$ cat src/rtl/axis_out_packer_if.sv
// axis_out_packer_if: result-beat input stream and packed AXI-Stream output of axis_out_packer
interface axis_out_packer_if #(
  parameter int ROWS      = 4,
  parameter int Y_BITS    = 24,
  parameter int AXI_WIDTH = 256,
  parameter int W_BPT     = 8
);
  logic                   s_valid;
  logic                   s_ready;
  logic [ROWS*Y_BITS-1:0] s_data;
  logic                   s_last;
  logic [W_BPT-1:0]       s_bpt;
  logic                   s_relu;
  logic                   m_axis_tready;
  logic                   m_axis_tvalid;
  logic [AXI_WIDTH-1:0]   m_axis_tdata;
  logic [AXI_WIDTH/8-1:0] m_axis_tkeep;
  logic                   m_axis_tlast;
  logic [W_BPT-1:0]       m_axis_tuser;
  modport slave (
    input  s_valid, s_data, s_last, s_bpt, s_relu, m_axis_tready,
    output s_ready, m_axis_tvalid, m_axis_tdata, m_axis_tkeep, m_axis_tlast, m_axis_tuser
  );
  modport master (
    output s_valid, s_data, s_last, s_bpt, s_relu, m_axis_tready,
    input  s_ready, m_axis_tvalid, m_axis_tdata, m_axis_tkeep, m_axis_tlast, m_axis_tuser
  );
endinterface

$ cat src/rtl/axis_out_packer.sv
// axis_out_packer: converts signed lanes to Y_OUT_BITS (extend/saturate) and packs slots into AXI beats; OUT_PACKER_RELU_EN adds ReLU
module axis_out_packer #(
  parameter int ROWS       = 4,
  parameter int Y_BITS     = 24,
  parameter int Y_OUT_BITS = 16,
  parameter int AXI_WIDTH  = 256,
  parameter int W_BPT      = 8
) (
  input logic aclk,
  input logic aresetn,
  axis_out_packer_if.slave bus
);
  localparam int SLOT_W = ROWS * Y_OUT_BITS;
  localparam int P      = AXI_WIDTH / SLOT_W;
  localparam int CW     = P > 1 ? $clog2(P) : 1;
  localparam int KW     = AXI_WIDTH / 8;
  localparam int SB     = SLOT_W / 8;
  logic [SLOT_W-1:0]    slot;
  logic [AXI_WIDTH-1:0] acc;
  logic [AXI_WIDTH-1:0] merged;
  logic [KW-1:0]        keep;
  logic [CW-1:0]        cnt;
  logic                 accept;
  logic                 done;
  for (genvar i = 0; i < ROWS; i++) begin : g_lane
    logic [Y_BITS-1:0] y_in;
    logic [Y_BITS-1:0] y;
    assign y_in = bus.s_data[i*Y_BITS +: Y_BITS];
`ifdef OUT_PACKER_RELU_EN
    assign y = (bus.s_relu && y_in[Y_BITS-1]) ? '0 : y_in;
`else
    assign y = y_in;
`endif
    if (Y_OUT_BITS > Y_BITS) begin : g_ext
      assign slot[i*Y_OUT_BITS +: Y_OUT_BITS] = {{(Y_OUT_BITS-Y_BITS){y[Y_BITS-1]}}, y};
    end else if (Y_OUT_BITS == Y_BITS) begin : g_eq
      assign slot[i*Y_OUT_BITS +: Y_OUT_BITS] = y;
    end else begin : g_sat
      logic fits;
      assign fits = y[Y_BITS-1:Y_OUT_BITS-1] == {(Y_BITS-Y_OUT_BITS+1){y[Y_BITS-1]}};
      assign slot[i*Y_OUT_BITS +: Y_OUT_BITS] = fits ? y[Y_OUT_BITS-1:0]
                                                     : {y[Y_BITS-1], {(Y_OUT_BITS-1){~y[Y_BITS-1]}}};
    end
  end
`ifndef OUT_PACKER_RELU_EN
  logic unused_relu;
  assign unused_relu = bus.s_relu;
`endif
  assign bus.s_ready = !bus.m_axis_tvalid || bus.m_axis_tready;
  assign accept      = bus.s_valid && bus.s_ready;
  assign done        = accept && (cnt == CW'(P - 1) || bus.s_last);
  assign merged      = acc | (AXI_WIDTH'(slot) << (SLOT_W * int'(cnt)));
  assign keep        = ~({KW{1'b1}} << (SB * (int'(cnt) + 1)));
  // slot counter and partially packed beat; cleared whenever a beat is handed to the output
  always_ff @(posedge aclk or negedge aresetn)
    if (!aresetn) begin
      cnt <= '0;
      acc <= '0;
    end else if (done) begin
      cnt <= '0;
      acc <= '0;
    end else if (accept) begin
      cnt <= cnt + 1'b1;
      acc <= merged;
    end
  // output register: reloads on a completing accept (even while draining), else drops valid on handshake
  always_ff @(posedge aclk or negedge aresetn)
    if (!aresetn) begin
      bus.m_axis_tvalid <= 1'b0;
      bus.m_axis_tdata  <= '0;
      bus.m_axis_tkeep  <= '0;
      bus.m_axis_tlast  <= 1'b0;
      bus.m_axis_tuser  <= '0;
    end else if (done) begin
      bus.m_axis_tvalid <= 1'b1;
      bus.m_axis_tdata  <= merged;
      bus.m_axis_tkeep  <= keep;
      bus.m_axis_tlast  <= bus.s_last;
      bus.m_axis_tuser  <= bus.s_bpt;
    end else if (bus.m_axis_tready) begin
      bus.m_axis_tvalid <= 1'b0;
    end
endmodule

$ cat src/flat_wrapper.sv
// flat-port wrapper written by rule: the top's interface ports become plain ports
module axis_out_packer_flat 
#(
  parameter int ROWS       = 4,
  parameter int Y_BITS     = 24,
  parameter int Y_OUT_BITS = 16,
  parameter int AXI_WIDTH  = 256,
  parameter int W_BPT      = 8
)
  (aclk, aresetn, bus_s_valid, bus_s_data, bus_s_last, bus_s_bpt, bus_s_relu, bus_m_axis_tready, bus_s_ready, bus_m_axis_tvalid, bus_m_axis_tdata, bus_m_axis_tkeep, bus_m_axis_tlast, bus_m_axis_tuser);
  axis_out_packer_if #(.ROWS(ROWS), .Y_BITS(Y_BITS), .AXI_WIDTH(AXI_WIDTH), .W_BPT(W_BPT)) bus_i ();
  input logic aclk;
  input logic aresetn;
  input wire logic [$bits(bus_i.s_valid)-1:0] bus_s_valid;
  input wire logic [$bits(bus_i.s_data)-1:0] bus_s_data;
  input wire logic [$bits(bus_i.s_last)-1:0] bus_s_last;
  input wire logic [$bits(bus_i.s_bpt)-1:0] bus_s_bpt;
  input wire logic [$bits(bus_i.s_relu)-1:0] bus_s_relu;
  input wire logic [$bits(bus_i.m_axis_tready)-1:0] bus_m_axis_tready;
  output wire logic [$bits(bus_i.s_ready)-1:0] bus_s_ready;
  output wire logic [$bits(bus_i.m_axis_tvalid)-1:0] bus_m_axis_tvalid;
  output wire logic [$bits(bus_i.m_axis_tdata)-1:0] bus_m_axis_tdata;
  output wire logic [$bits(bus_i.m_axis_tkeep)-1:0] bus_m_axis_tkeep;
  output wire logic [$bits(bus_i.m_axis_tlast)-1:0] bus_m_axis_tlast;
  output wire logic [$bits(bus_i.m_axis_tuser)-1:0] bus_m_axis_tuser;
  assign bus_i.s_valid = bus_s_valid;
  assign bus_i.s_data = bus_s_data;
  assign bus_i.s_last = bus_s_last;
  assign bus_i.s_bpt = bus_s_bpt;
  assign bus_i.s_relu = bus_s_relu;
  assign bus_i.m_axis_tready = bus_m_axis_tready;
  assign bus_s_ready = bus_i.s_ready;
  assign bus_m_axis_tvalid = bus_i.m_axis_tvalid;
  assign bus_m_axis_tdata = bus_i.m_axis_tdata;
  assign bus_m_axis_tkeep = bus_i.m_axis_tkeep;
  assign bus_m_axis_tlast = bus_i.m_axis_tlast;
  assign bus_m_axis_tuser = bus_i.m_axis_tuser;
  axis_out_packer #(.ROWS(ROWS), .Y_BITS(Y_BITS), .Y_OUT_BITS(Y_OUT_BITS), .AXI_WIDTH(AXI_WIDTH), .W_BPT(W_BPT)) u_core (.aclk(aclk), .aresetn(aresetn), .bus(bus_i));
endmodule
$ cat config.mk
export PLATFORM = asap7
export DESIGN_NAME = axis_out_packer_flat
export DESIGN_NICKNAME = d
export VERILOG_FILES = /design/src/rtl/axis_out_packer_if.sv /design/src/rtl/axis_out_packer.sv /design/src/flat_wrapper.sv
export SDC_FILE = /design/constraint.sdc
export NUM_CORES = 1
export LEC_CHECK = 0
export BUFFER_PORTS_ARGS = -buffer_cell BUFx2_ASAP7_75t_R
export CAP_MARGIN = 15
export CORE_MARGIN = 2
export CORE_UTILIZATION = 59
export CORNER = BC
export CTS_BUF_LIST = BUFx16f_ASAP7_75t_R
export DETAILED_ROUTE_END_ITERATION = 10
export PLACE_DENSITY = 0.89
export SLEW_MARGIN = 20
export SYNTH_ARGS = -nofsm -noshare
export SYNTH_HDL_FRONTEND = slang
export SYNTH_SLANG_ARGS = --single-unit
$ cat constraint.sdc
# times in ps, capacitances in fF
create_clock -name aclk -period 240 [get_ports aclk]
set_input_delay 36 -clock aclk [delete_from_list [all_inputs] [get_ports aclk]]
set_output_delay 36 -clock aclk [all_outputs]
set_load 1 [all_outputs]
## Yosys cells after proc, flatten, opt, wreduce, memory -nomap -nowiden

Index checks and enable logic that the tools add are counted.

- Add/sub/neg operators: 2
- $mul: 0
- Div/mod/pow operators: 0
- Magnitude comparators: 0
- Eq/ne operators: 5
- Shifts and indexed selects: 2
- Mux-type cells: 10
- Bitwise operators: 6
- Reduce and logical (&&, ||, !) cells: 7

Operators with widths:

| kind | number |
|---|---|
| $mux W256 | 2 |
| $or A256 B256 Y256 | 1 |
| $shl A64 B8 Y256 | 1 |
| $mux W16 | 4 |
| $eq A8 B8 Y1 | 4 |
| $not A32 Y32 | 1 |
| $shl A32 B32 Y32 const A | 1 |
| $mux W2 | 2 |
| $not A1 Y1 | 4 |
| $reduce_bool A2 Y1 | 2 |
| $add A2 B1 Y3 const B | 1 |
| $add A2 B1 Y2 const B | 1 |
| $eq A2 B2 Y1 const B | 1 |
| $logic_and A1 B1 Y1 | 2 |
| $logic_or A1 B1 Y1 | 2 |
| $mux W1 | 2 |
| $logic_not A1 Y1 | 1 |

- Bits in registers: 556
- Latch bits: 0
- Bits in writable memories: 0
- Bits in read-only memories: 0
- Input bits: 110
- Memories: 0

## Depth between registers and ports, before layout

- Word-level depth: 6
- Depth in mapped cells: 8

## Worst setup path after synthesis

No wires, ideal clock.

- Kind: register to register
- From: reg u_core.cnt[0]
- To: reg, netlist name u_core.bus.m_axis_tdata[240]
- Setup time: 14.7 ps
- Arrival: 189.7 ps
- Required time: 225.3 ps
- Path slack: 35.6 ps
- Stages on the path, launching flop included: 9
- Buffers on the path: 4
- Clock period less this slack: 204.4 ps
- Cell sequence: DFFASRHQNx1 -> BUFx3 -> NOR2x2 -> OA21x2 -> BUFx3 -> BUFx3 -> BUFx2 -> NAND2x1 -> OA22x2

- Longest elaborated chain between the ends: 3

Ends and longest elaborated chain:

| item | RTL line | RTL |
|---|---|---|
| start: declaration | axis_out_packer.sv:22 | `logic [CW-1:0] cnt;` |
| start signal: assignment | axis_out_packer.sv:63 | `cnt <= cnt + 1'b1;` |
| branches (longest 3 deep; another with $shl A64 B8 Y256) | - |  |

Parallel ways; which one is timed is not known.
A chain may end at the register's enable or synchronous reset.

## Worst setup path in the final report

- From: reg u_core.cnt[0]
- To: reg, netlist name u_core.bus.m_axis_tdata[41]

- Longest elaborated chain between the ends: 3

Ends and longest elaborated chain:

| item |
|---|
| branches (longest 3 deep; another with $shl A64 B8 Y256) |

Parallel ways; which one is timed is not known.

==> load_flow_metrics.sql <==
INSERT INTO impl_metrics (metric_group, metric, value, unit) VALUES
('cells_and_area', 'final_layout_size_suffix_gt1_share', '31.6', '%'),
('detailed_routing', 'vias', '29300', ''),
('sta', 'hold_violations', '0', ''),
('sta', 'layout_worst_path_cycle_share', '100', '%'),
('worst_setup_path', 'r2r_start', 'u_core.cnt[0]', ''),
('power', 'leakagePower', '205', 'nW'),
('clock_network', 'clock_root_buffer', 'BUFx16f', ''),
('die', 'core_area', '636', 'sq um'),
('grt', 'grt_max_degree', '74', ''),
('worst_setup_path', 'regToRegSetupSlack', '-1', 'ps'),
('die', 'initial_core_util', '60.0', '%'),
('placement', 'io_buffers', '407', ''),
('cells_and_area', 'final_cells', '3714', ''),
('worst_setup_path', 'worst-path-max-fanout', '61', ''),
('job', 'timing.max_cap.violations', '0', ''),
('cells_and_area', 'antenna-diode-count', '0', ''),
('clock_network', 'cts-buffers-inserted', '27', ''),
('worst_setup_path', 'crit_required', '296', 'ps'),
('synthesis', 'synth.ff_latch_count', '528', ''),
('synthesis', 'syn-mean-instance-area', '0.147', 'sq um'),
('sta', 'achievable-frequency', '4150', 'MHz'),
('sta', 'tns', '-1.07', 'ps'),
('clock_network', 'clk_transition_reported_paths', '15', 'ps'),
('synthesis', 'syn-instance-count', '2603', ''),
('clock_network', 'cts_tree', 'done', ''),
('synthesis', 'yosysWarnings', '1', ''),
('synthesis', 'synth.top_cells.by_area', 'DFFASRHQNx1 (52%), AO221x1 (7.3%), AND2x2 (6.1%)', ''),
('detailed_routing', 'routed-wl-m4', '1880', 'um'),
('cells_and_area', 'area_added_between_synthesis_and_finish', '16.8', '%'),
('power', 'power_density', '22000', 'nW/um^2'),
('detailed_routing', 'm3_wirelength', '4660', 'um'),
('cells_and_area', 'layout.cell_area.non_filler', '445', 'sq um'),
('run_status', 'outcome', 'finished, violations left', ''),
('die', 'number_of_core_rows', '93', ''),
('clock_network', 'ctsLongestPathBuffers', '3', ''),
('clock_network', 'cts_max_level', '1', ''),
('min_path', 'min_path_cells', '4', ''),
('clock_network', 'worst_skew_pair.late_latency', '68', 'ps'),
('detailed_routing', 'detail_route.wirelength.m2', '2740', 'um'),
('worst_setup_path', 'timing.critical_path.arrival', '297', 'ps'),
('grt', 'grt_pass1_vias', '25400', ''),
('grt', 'grt_residual_overflow', '0', ''),
('placement', 'place_area', '433', 'sq um'),
('worst_setup_path', 'r2r_cells', '6', ''),
('power', 'worst_ir_drop_on_vdd', '10.8', 'mV'),
('sta', 'setup_violations', '1', ''),
('cells_and_area', 'layout.nets', '3571', ''),
('die', 'die-width', '29.4', 'um'),
('detailed_routing', 'via_per_inst', '7.89', ''),
('sta', 'maxSlewViolCount', '0', ''),
('synthesis', 'synthesis.area', '381', 'sq um'),
('grt', 'first_pass_grt_wire_length', '14400', 'um'),
('sta', 'timing.final.crit_period', '241', 'ps'),
('worst_setup_path', 'startpoint_type', 'flip-flop', ''),
('synthesis', 'synth_top_area_share', '52.5', '%'),
('placement', 'place_congestion', '0.620', ''),
('min_path', 'timing.hold.worst.class', 'in -> reg', ''),
('worst_setup_path', 'critical_path.reg2reg.endpoint', 'u_core.bus.m_axis_tdata[41]', ''),
('run_status', 'failed_checks', 'negative setup slack', ''),
('synthesis', 'seq_area_frac_synth', '52.5', '%'),
('die', 'die_area', '866', 'sq um'),
('placement', 'hpwlAfterDp', '6910', 'um'),
('min_path', 'holdPathEnd', 'u_core.bus.m_axis_tvalid', ''),
('detailed_routing', 'wire_per_inst', '2.60', 'um'),
('detailed_routing', 'drc', '0', ''),
('cells_and_area', 'layout_common_cells', 'DFFASRHQNx1 (528), TIEHIx1 (528), INVx1 (511)', ''),
('worst_setup_path', 'worst_setup_path_end_kind', 'flip-flop', ''),
('die', 'ioPinCount', '409', ''),
('synthesis', 'ys_types', '31', ''),
('detailed_routing', 'wl', '9670', 'um'),
('grt', 'global_route.usage.total', '12.9', '%'),
('synthesis', 'netlist.top_cell.by_area', 'DFFASRHQNx1', ''),
('placement', 'post-place-cells', '3640', ''),
('worst_setup_path', 'worst-setup-path-type', 'reg -> reg', ''),
('min_path', 'timing.hold.worst.start', 'bus_m_axis_tready', ''),
('detailed_routing', 'dr.pass1.iters', '5', ''),
('detailed_routing', 'number_of_antenna_violating_nets_in_the_routed_design', '0', ''),
('detailed_routing', 'dr.first_iter.drc_count', '1232', ''),
('cells_and_area', 'fillerInstances', '3017', ''),
('sta', 'timing.slew.headroom', '47.9', '%'),
('clock_network', 'numClockSinks', '528', ''),
('sta', 'finalWorstSetupSlack', '-1.07', 'ps'),
('sta', 'worst_pin_slew', '167', 'ps'),
('sta', 'clock-skew-final', '8.88', 'ps'),
('die', 'die_height', '29.4', 'um');
## sequential cells by signal (all words and copies together) (netlist names)
| name | count |
|---|---|
| u_core.acc | 256 |
| u_core.bus.m_axis_tdata | 256 |
| u_core.bus.m_axis_tuser | 8 |
| u_core.bus.m_axis_tkeep | 4 |
| u_core.cnt | 2 |
| u_core.bus.m_axis_tlast | 1 |
| u_core.bus.m_axis_tvalid | 1 |
## logic make-up (layout without fill, tap and decap cells)
logic type	after synthesis	in the layout	share of synthesized area (%)
flops	528	528	52.5
buf+inv	728	1079	10.6
other cells	1	528	0.0115
simple gates	698	698	16.5
compound gates	648	648	20.4
## cell usage after synthesis, drive strengths merged
cell       count
OR4           56
AND4          50
OAI21          2
TIEHI          1
AO221        192
OR3           40
OAI22          1
BUF          223
AOI22          1
OR2           53
AND3         188
AND2         268
OA21         144
AOI21         28
OA22          12
INV          505
NAND2         26
DFFASRHQN    528
AO22           1
NOR2          17
AO32         156
OA211         52
AO21          59
## area by class of cell
type	count	area, sq um	share of cell area, %
multi-input cells	1346	141	31.6
tie cells	528	23.1	5.19
clock buffers	27	8.66	1.94
inverters	505	22.1	4.96
well taps	233	6.79	1.53
clock inverters	22	1.34	0.301
flip-flops and latches	528	200	44.9
repair buffers	525	42.4	9.51
## repair_timing
action	CTS	global route
resized for setup	0	3
hold endpoints to repair	56	0
setup endpoints to repair	0	30
hold buffers	21	0
setup buffers	0	4
## stage by stage
stage / setup slack [ps] / hold WS, ps / total power (W) / util (%)
global placement: 13.5 / 37.4 / 0.00756 / 68.1
global route: -0.464 / 3.48 / 0.0101 / 70.0
finish: -1.07 / 4.21 / 0.00980 / 70.0
floorplan: 35.6 / 19.1 / 0.00650 / -
CTS: 6.20 / 0.695 / 0.00980 / 69.9
detailed placement: 11.2 / 38.6 / 0.00762 / 68.1
## per-layer routing
layer / GRT usage, % / share of wire, % / vias to the layer above
M6: 0 / 0.083 / 4
M2: 29.6 / 28 / 15600
M7: 0.206 / 0.20 / -
M3: 25.9 / 48 / 3258
M1: - / - / 10100
M5: 2.55 / 3.7 / 12
M4: 5.28 / 19 / 335
## worst max path at each step
stage                       start                            to  slack [ps]  cells past startpoint
floorplan           u_core.cnt[0]  u_core.bus.m_axis_tdata[240]          36                      8
global placement    u_core.cnt[1]  u_core.bus.m_axis_tdata[159]          13                      6
detailed placement  u_core.cnt[1]  u_core.bus.m_axis_tdata[111]          11                      6
CTS                 u_core.cnt[1]  u_core.bus.m_axis_tdata[111]           6                      6
global route        u_core.cnt[1]   u_core.bus.m_axis_tdata[95]        -0.5                      6
finish              u_core.cnt[0]   u_core.bus.m_axis_tdata[41]          -1                      6
## power by group
part	internal [W]	leakage, nW	switching, W
Sequential	0.00368	56.7	0.000279
Clock	0.00106	9.59	0.00115
Combinational	0.00175	138	0.00188
Total	0.00649	205	0.00331
## worst max-delay path, cell delays in order, from the launching register on
cell and delay, ps:
DFFASRHQNx1 53, OR2x6 27, AO21x2 29, BUFx6f 20, BUFx10 22, AND2x4 30
AO221x1 23
Note: power is estimated with default switching activity, not from simulation.
